$ cat config.mk
export PLATFORM = ihp-sg13g2
export DESIGN_NAME = wnaf_encoder
export DESIGN_NICKNAME = d
export VERILOG_FILES = /design/src/rtl/sm2_naf_pkg.sv /design/src/rtl/wnaf_digit.sv /design/src/rtl/wnaf_encoder.sv
export SDC_FILE = /design/constraint.sdc
export NUM_CORES = 2
export LEC_CHECK = 0
export BUFFER_PORTS_ARGS = -buffer_cell sg13g2_buf_2
export CORE_ASPECT_RATIO = 1.5
export CORE_MARGIN = 25
export CORE_UTILIZATION = 35
export DETAILED_ROUTE_END_ITERATION = 8
export GPL_TIMING_DRIVEN = 0
export PLACE_DENSITY_LB_ADDON = 0.2
export SYNTH_ARGS = -nofsm -noshare
export SYNTH_HDL_FRONTEND = slang
export SYNTH_SLANG_ARGS = --single-unit
$ cat constraint.sdc
create_clock -name clk -period 3.5 [get_ports clk]
set_input_delay 0 -clock clk [delete_from_list [all_inputs] [get_ports clk]]
set_output_delay 0 -clock clk [all_outputs]
set_load 0.1 [all_outputs]
$ cat src/rtl/sm2_naf_pkg.sv
// Shared types and constants for the SM2 wNAF scalar recoder.
package sm2_naf_pkg;

  typedef enum logic [2:0] {
    ST_IDLE = 3'b001,
    ST_RUN  = 3'b010,
    ST_FIN  = 3'b100
  } state_e;

  localparam int unsigned DIG_ZERO = 32'd0;
  localparam int unsigned DIG_ONE  = 32'd1;

  // Largest digit magnitude for window w: 2^(w-1) - 1.
  function automatic int unsigned dig_limit(input int unsigned w);
    return (32'd1 << (w - 32'd1)) - 32'd1;
  endfunction

endpackage

$ cat src/rtl/wnaf_digit.sv
// One wNAF step: signed digit for the current scalar and the scalar left after removing it.
module wnaf_digit
  import sm2_naf_pkg::*;
#(
  parameter int KW = 256,
  parameter int W  = 4
) (
  input  logic [KW:0]  k_cur_i,
  output logic [W-1:0] d_o,
  output logic [KW:0]  k_next_o
);

  localparam logic [W-1:0] LIM = W'(dig_limit(W));

  logic [W-1:0] r_s;
  logic [W-1:0] mag_s;

  assign r_s   = k_cur_i[W-1:0];
  assign mag_s = ~r_s + {{(W-1){1'b0}}, 1'b1};

  // Negative digits share the bit pattern of r, so only the k update differs.
  always_comb begin
    d_o      = W'(DIG_ZERO);
    k_next_o = k_cur_i >> 1'b1;
    if (!k_cur_i[0]) begin
      d_o      = W'(DIG_ZERO);
      k_next_o = k_cur_i >> 1'b1;
    end else if (r_s <= LIM) begin
      d_o      = r_s;
      k_next_o = (k_cur_i - (KW+1)'(r_s)) >> 1'b1;
    end else begin
      d_o      = r_s;
      k_next_o = (k_cur_i + (KW+1)'(mag_s)) >> 1'b1;
    end
  end

endmodule

$ cat src/rtl/wnaf_encoder.sv
// Streaming width-W NAF recoder: emits signed digits LSB-first over valid/ready.
module wnaf_encoder
  import sm2_naf_pkg::*;
#(
  parameter int KW = 256,
  parameter int W  = 4,
  parameter int LW = $clog2(KW + 2)
) (
  input  logic          clk,
  input  logic          rstn,
  input  logic          start,
  input  logic [KW-1:0] k,
  output logic          busy,
  output logic          dig_valid,
  input  logic          dig_ready,
  output logic [W-1:0]  dig_data,
  output logic          dig_last,
  output logic          done,
  output logic [LW-1:0] dlen
);

  generate
    if (W < 2 || W > 6) begin : g_bad_window
      $error("wnaf_encoder: W must be in 2..6");
    end
  endgenerate

  state_e        state_q;
  logic [KW:0]   k_cur_q;
  logic [KW:0]   k_cur_d;
  logic [W-1:0]  d_s;
  logic          last_s;
  logic [LW-1:0] cnt_q;
  logic [LW-1:0] dlen_q;
  logic          busy_q;
  logic          valid_q;
  logic          done_q;

  wnaf_digit #(.KW(KW), .W(W)) u_digit (
    .k_cur_i  (k_cur_q),
    .d_o      (d_s),
    .k_next_o (k_cur_d)
  );

  assign last_s = (k_cur_d == '0);

  // Control FSM; k_cur only advances on a handshake so a stalled digit stays put.
  always_ff @(posedge clk or negedge rstn) begin
    if (!rstn) begin
      state_q <= ST_IDLE;
      k_cur_q <= '0;
      cnt_q   <= '0;
      dlen_q  <= '0;
      busy_q  <= 1'b0;
      valid_q <= 1'b0;
      done_q  <= 1'b0;
    end else begin
      case (state_q)
        ST_IDLE: begin
          done_q <= 1'b0;
          if (start) begin
            k_cur_q <= {1'b0, k};
            cnt_q   <= '0;
            dlen_q  <= '0;
            busy_q  <= 1'b1;
            if (k != '0) begin
              state_q <= ST_RUN;
              valid_q <= 1'b1;
            end else begin
              state_q <= ST_FIN;
              done_q  <= 1'b1;
            end
          end
        end
        ST_RUN: begin
          if (valid_q && dig_ready) begin
            k_cur_q <= k_cur_d;
            cnt_q   <= cnt_q + LW'(DIG_ONE);
            if (last_s) begin
              state_q <= ST_FIN;
              valid_q <= 1'b0;
              done_q  <= 1'b1;
              dlen_q  <= cnt_q + LW'(DIG_ONE);
            end
          end
        end
        ST_FIN: begin
          state_q <= ST_IDLE;
          done_q  <= 1'b0;
          busy_q  <= 1'b0;
        end
        default: begin
          state_q <= ST_IDLE;
          busy_q  <= 1'b0;
          valid_q <= 1'b0;
          done_q  <= 1'b0;
        end
      endcase
    end
  end

  assign busy      = busy_q;
  assign dig_valid = valid_q;
  assign dig_data  = valid_q ? d_s : W'(DIG_ZERO);
  assign dig_last  = valid_q && last_s;
  assign done      = done_q;
  assign dlen      = dlen_q;

endmodule
---- Word-level counts from Yosys, hierarchy flattened ----
Index checks and enable logic that the tools add are counted.
word-level totals
  flip-flop bits (word level) ............. 281
  word-level logic and storage cells ...... 63
operators by class
  add/sub/neg operators ................... 4
  $lt $le $gt $ge ......................... 1
  equality and inequality tests ........... 7
  multiplexer cells ....................... 30
  bitwise operators ....................... 3
  reduce and logical (&&, ||, !) cells .... 11
operators by type and width
  kind                                                                               count
  257-bit 2-to-1 mux                                                                 2
  257-bit one-hot mux with 2 select lines                                            1
  256-bit 2-to-1 mux                                                                 2
  257-bit by 4-bit adder with 257-bit output                                         1
  257-bit zero test                                                                  1
  257-bit by 4-bit subtractor with 257-bit output                                    1
  256-bit nonzero test                                                               1
  9-bit 2-to-1 mux                                                                   4
  9-bit one-hot mux with 2 select lines                                              2
  3-bit 2-to-1 mux                                                                   4
  9-bit by 1-bit adder with 9-bit output (second input constant)                     1
  1-bit 2-to-1 mux                                                                   9
  4-bit 2-to-1 mux                                                                   2
  2-bit inequality test (second input constant)                                      4
  3-bit one-hot mux with 2 select lines                                              1
  3-bit AND reduction                                                                2
  5-bit AND reduction                                                                1
  4-bit by 1-bit adder with 4-bit output (second input constant)                     1
  4-bit by 3-bit less-or-equal comparator with 1-bit output (second input constant)  1
  4-bit inverter                                                                     1
  1-bit one-hot mux with 2 select lines                                              2
  2-bit AND reduction                                                                2
  4-bit AND reduction                                                                1
  3-bit by 1-bit == test with 1-bit output (second input constant)                   1
  6 further kinds                                                                    8

---- Depth between registers and ports, before layout ----
  word-level depth ........................ 9
  mapped depth ............................ 25
  mapped depth without buffers ............ 14

---- By module ----
From an unflattened synthesis, not the netlist that was laid out.
unflattened totals
  cells, all modules ...................... 4,312
  area total of the unflattened synthesis .. 52,920.1 sq um
modules (own cells, without submodules)
  module        times used  cells an instance  area each (sq um)  sequential area each (sq um)
  wnaf_encoder  1           1,743              27,235.9           13,765.9
  wnaf_digit    1           2,569              25,684.2           0.0

---- Worst setup path after synthesis ----
OpenSTA, ideal clock, no wires.
  path kind ............................... register -> register
  start ................................... reg k_cur_q[3]
  end ..................................... reg dlen_q[0], in the netlist dlen[0]
  setup time .............................. 0.118 ns
  arrival ................................. 2.916 ns
  required time ........................... 3.382 ns
  slack ................................... 0.466 ns
  stages on the path, launching flop included .. 24
  cells stage by stage .................... dfrbpq_1 buf_16 buf_8 buf_16 buf_4 nor3_1 a22oi_1 buf_1 or4_1 a221oi_1 o21ai_1 buf_1 nor4_1 a22oi_1 buf_2 nor4_1 mux2_1 nor4_1 and4_1 and4_1 buf_8 nand3_1 buf_8 mux2_1
between the ends
  cells in the longest elaborated chain, start to end .. 8
  elaborated cells between the ends (all ways) .. 10
RTL lines
  element                                     RTL line            text
  start: declaration                          wnaf_encoder.sv:29  logic [KW:0] k_cur_q;
  start signal: assignment                    wnaf_encoder.sv:62  k_cur_q <= {1'b0, k};
  start signal: assignment                    wnaf_encoder.sv:77  k_cur_q <= k_cur_d;
  4-bit inverter                              wnaf_digit.sv:19    assign mag_s = ~r_s + {{(W-1){1'b0}}, 1'b1};
  4-bit by 1-bit adder with 4-bit output      wnaf_digit.sv:19
  257-bit by 4-bit adder with 257-bit output  wnaf_digit.sv:33    k_next_o = (k_cur_i + (KW+1)'(mag_s)) >> 1'b1;
  256-bit 2-to-1 mux                          wnaf_digit.sv:28    end else if (r_s <= LIM) begin
  256-bit 2-to-1 mux (*)                      wnaf_digit.sv:25    if (!k_cur_i[0]) begin
  257-bit zero test (*)                       wnaf_encoder.sv:45  assign last_s = (k_cur_d == '0);
  2-bit inequality test (no line) (*)         --
  4-bit AND reduction (no line) (*)           --
  end signal: assignment                      wnaf_encoder.sv:83  dlen_q <= cnt_q + LW'(DIG_ONE);
  end: declaration                            wnaf_encoder.sv:34  logic [LW-1:0] dlen_q;
Every way passes the cells marked *; elsewhere a longest branch is shown, timed or not.
A chain may end at the register's enable or synchronous reset.

---- Worst setup path in the final report ----
  start ................................... reg k_cur_q[3]
  end ..................................... reg dlen_q[7], in the netlist dlen[7]
Same word-level chain as after synthesis.

==> impl_results.md <==
- Status: finished, violations left
- Violated checks: setup timing
- Placer Congestion: 0.720
- Pwr Total: 0.0302 W
- Commonest non-fill, non-tap cells in the layout: buf_1 (1015), nor2_1 (503), buf_2 (500)
- Initial antenna violation count: 3
- Syn Std Cell Area: between 60000 and 70000 sq um
- Metal3 usage: 26.1%
- Share of cells above drive strength 1: 14.1%
- Reg2reg path depth: 28
- Required time of the critical path: ~3700 ps
- Design Area, Final: 77700 sq um
- WL/cell: about 54 microns
- Setup violators final: 19
- DP HPWL: 282 mm
- CP arrival: 5000 ps
- Core Footprint: 172000 sq um
- Max-cap violations: 0
- Seq/Total Area, Yosys: 22.5%
- Final Max Tran Viols: 0
- Worst-skew pair later-pin latency: 320 ps
- Worst ir drop on vdd: 11.2 mV
- Slew @ Worst Pin: 1250 ps
- Maximum number of pins on one net before global-route repair: 9
- Launch point of the worst path: k_cur_q[3]
- Sum of negative setup slack: -17540 ps
- Final WS setup: -1310 ps
- Slowest cell on crit path: nand4_1
- Total internal power: 0.0152 W
- Static leakage: between 6000 and 7000 nW
- Final Hold Viols: 0
- F_max: 208 MHz
- Yosys warns: 1
- Cell repeated most along the worst path: buf_16
- # port buffers: 276
- Rows: 134
- Grt total ovfl: 0
- Commonest non-fill, non-tap cell in the layout: buf_1
- Switching part of the total: 49.6%
- Delay of the slowest cell on the worst path: 440 ps
- H-Tree Depth: 3
- Vias/cell: 7.96
- Skew final: around 24 ps
- Non-filler instance count after layout: ~6200
- Clock buffer depth: 3
- Area post-placement: 66700 sq um
- Simple-Gate Fraction of Synth Area: 37.9%
- First-pass iteration count of the detailed router: 6
- # Taps: 0
- Comb power frac: 67.4%
- FF+latch count, synth: 280
- # clock sinks: 280
- XOR/XNOR share of the synthesized area: around 5.3%
- Metal2 GRT Util: 42.9%
- Capture point of the worst reg-to-reg path: dlen[7]
- Tmin final: 4810 ps
- R2r startpoint: k_cur_q[3]
- Crit-path max FO: 8
- Crit path to: dlen[7]
- DP Cell Count: just under 6000
- Max transition margin: 50.1%
- Reg clk slew, reported paths: 30 ps
- Metal4 global-route usage: between 10 and 15%
- HP Class: in2reg
- Final nets: 6504
- Worst setup EP type: flip-flop
- Die width: 391 microns
- GR peak layer: Metal2
- First-pass GRT wire length: around 440 mm
- Synth Net Count: 5315
- FF-to-FF setup slack: -1310 ps
- Compound-gate portion of the synthesized area: 18.7%
- Max-fanout violation count: 0
- Final hold slack: between 70 and 80 ps
- WL final: 337 mm
- Full die area: 219000 sq um
- Syn Inst Count: 5055
- Sequential share of power: 21.9%
- Syn avg cell area: 12.1 sq um
- Power per cell area: 389 nW/um^2
- Initial Util: a little over a third
- Share of the clock period used by the worst path: 137%
- Clock share of power: 10.7%
- CTS tree: built
- RSZ-0062 raised after global routing: true
- Total GRT Usage: approximately a fifth
- Via total after detailed routing: 49700
- Switching Power: 0.0150 W
- Kind of critical path: reg2reg
- ANT nets after route: 0
- CTS Root Buffer Type: buf_16
- Ys flop type: dfrbpq_1
- Vias in the first global route: about 44000
- Die height: 561 microns
- Residual DRC: 0
- IO Pins: about 280
- DRT iter0 DRCs: 7701
- Largest family of logic cells by synthesized area: simple AND/OR/NAND/NOR gates
- Critical path launch point type: flip-flop
- Synthesis-to-layout area growth: 27.3%
- Synth cell types: 35
- TritonCTS buffer count: 44
- Post-synthesis mux area share: 2.47%
[layout make-up]
class | instances | area, sq um
Antenna cell | 1 | 5.44
Buffer | 797 | 8160
Clock buffer | 49 | 2220
Fill cell | 11000 | 94700
Inverter | 103 | 591
Multi-Input combinational cell | 3869 | 39900
Sequential cell | 280 | 13700
Timing Repair Buffer | 1149 | 13100
[power groups by stage]
stage | clock (W) | combinational (W) | sequential (W)
after floorplan | 0 | 0.00957 | 0.00658
after global placement | 0 | 0.0158 | 0.00668
after detailed placement | 0 | 0.0173 | 0.00664
after CTS | 0.00321 | 0.0188 | 0.00661
after global routing | 0.00334 | 0.0209 | 0.00669
final | 0.00325 | 0.0204 | 0.00662
[state kept, by name, indices dropped and copies added (netlist names)]
signal / count
cnt_q: 9
busy: 1
k_cur_q: 256
state_q: 3
done: 1
dig_valid: 1
dlen: 9
[how the worst min path moves through the flow]
stage | from | end | slack, ps | cells past startpoint
final | k[179] | k_cur_q[179] | 70 | 4
after global routing | k[242] | k_cur_q[242] | 2 | 4
after CTS | k[225] | k_cur_q[225] | 4 | 5
after detailed placement | k[166] | k_cur_q[166] | 200 | 3
after global placement | k[77] | k_cur_q[77] | 210 | 3
after floorplan | rstn | busy | 100 | 0
[routing by layer]
metal	vias to the layer above	share of wire, %	routed length, microns
Metal1	20500	-	-
Metal2	23300	38	129000
Metal4	618	22	75400
Metal3	5342	37	126000
Metal5	-	1.8	6220
[critical path, delay by kind of cell, from the launching register on]
kind            cells  cell delay [ps]
compound gates      1              120
xor+xnor            1              180
buf+inv            14             1430
flops               1              190
mux                 1              150
simple gates       11             2580
[timing repair]
| action | in CTS | in global routing |
|---|---|---|
| resized for setup | 276 | 129 |
| setup buffers | 111 | 77 |
| hold buffers | 249 | 0 |
| hold endpoints to repair | 253 | 0 |
| pin swaps | 79 | 92 |
| endpoints found under the setup margin | 262 | 73 |
[synth_stat cells (34+ instances only)]
cell type | n | area [sq um]
or4_1 | 61 | 885
nor2_1 | 512 | 3720
nor3_1 | 217 | 1970
buf_1 | 549 | 3980
nand2b_1 | 48 | 435
buf_2 | 163 | 1480
nand4_1 | 134 | 1460
dfrbpq_1 | 280 | 13700
and3_1 | 82 | 1040
and2_1 | 170 | 1540
or3_1 | 41 | 521
a21o_1 | 63 | 800
nor4_2 | 43 | 936
nor4_1 | 289 | 3150
nand2_1 | 432 | 3140
xnor2_1 | 149 | 2160
and4_1 | 129 | 1870
buf_4 | 54 | 784
xor2_1 | 74 | 1070
nor2b_1 | 34 | 308
nand3_1 | 110 | 998
o21ai_1 | 452 | 4100
or2_1 | 78 | 708
a221oi_1 | 54 | 784
a21oi_1 | 334 | 3030
a22oi_1 | 244 | 2650
inv_1 | 101 | 550
mux2_1 | 83 | 1510
[through the flow]
| step | setup slack (ps) | util (%) |
|---|---|---|
| after CTS | -1290 | 44.2 |
| after global placement | -1960 | 36.9 |
| after global routing | -1350 | 45.1 |
| after floorplan | 466 | - |
| final | -1310 | 45.1 |
| after detailed placement | -6240 | 38.7 |
[cell families after synthesis]
family          Yosys count
flops                   280
simple gates           2413
xor+xnor                223
buf+inv                 906
compound gates         1150
mux                      83
(Power assumes the default switching activity.)
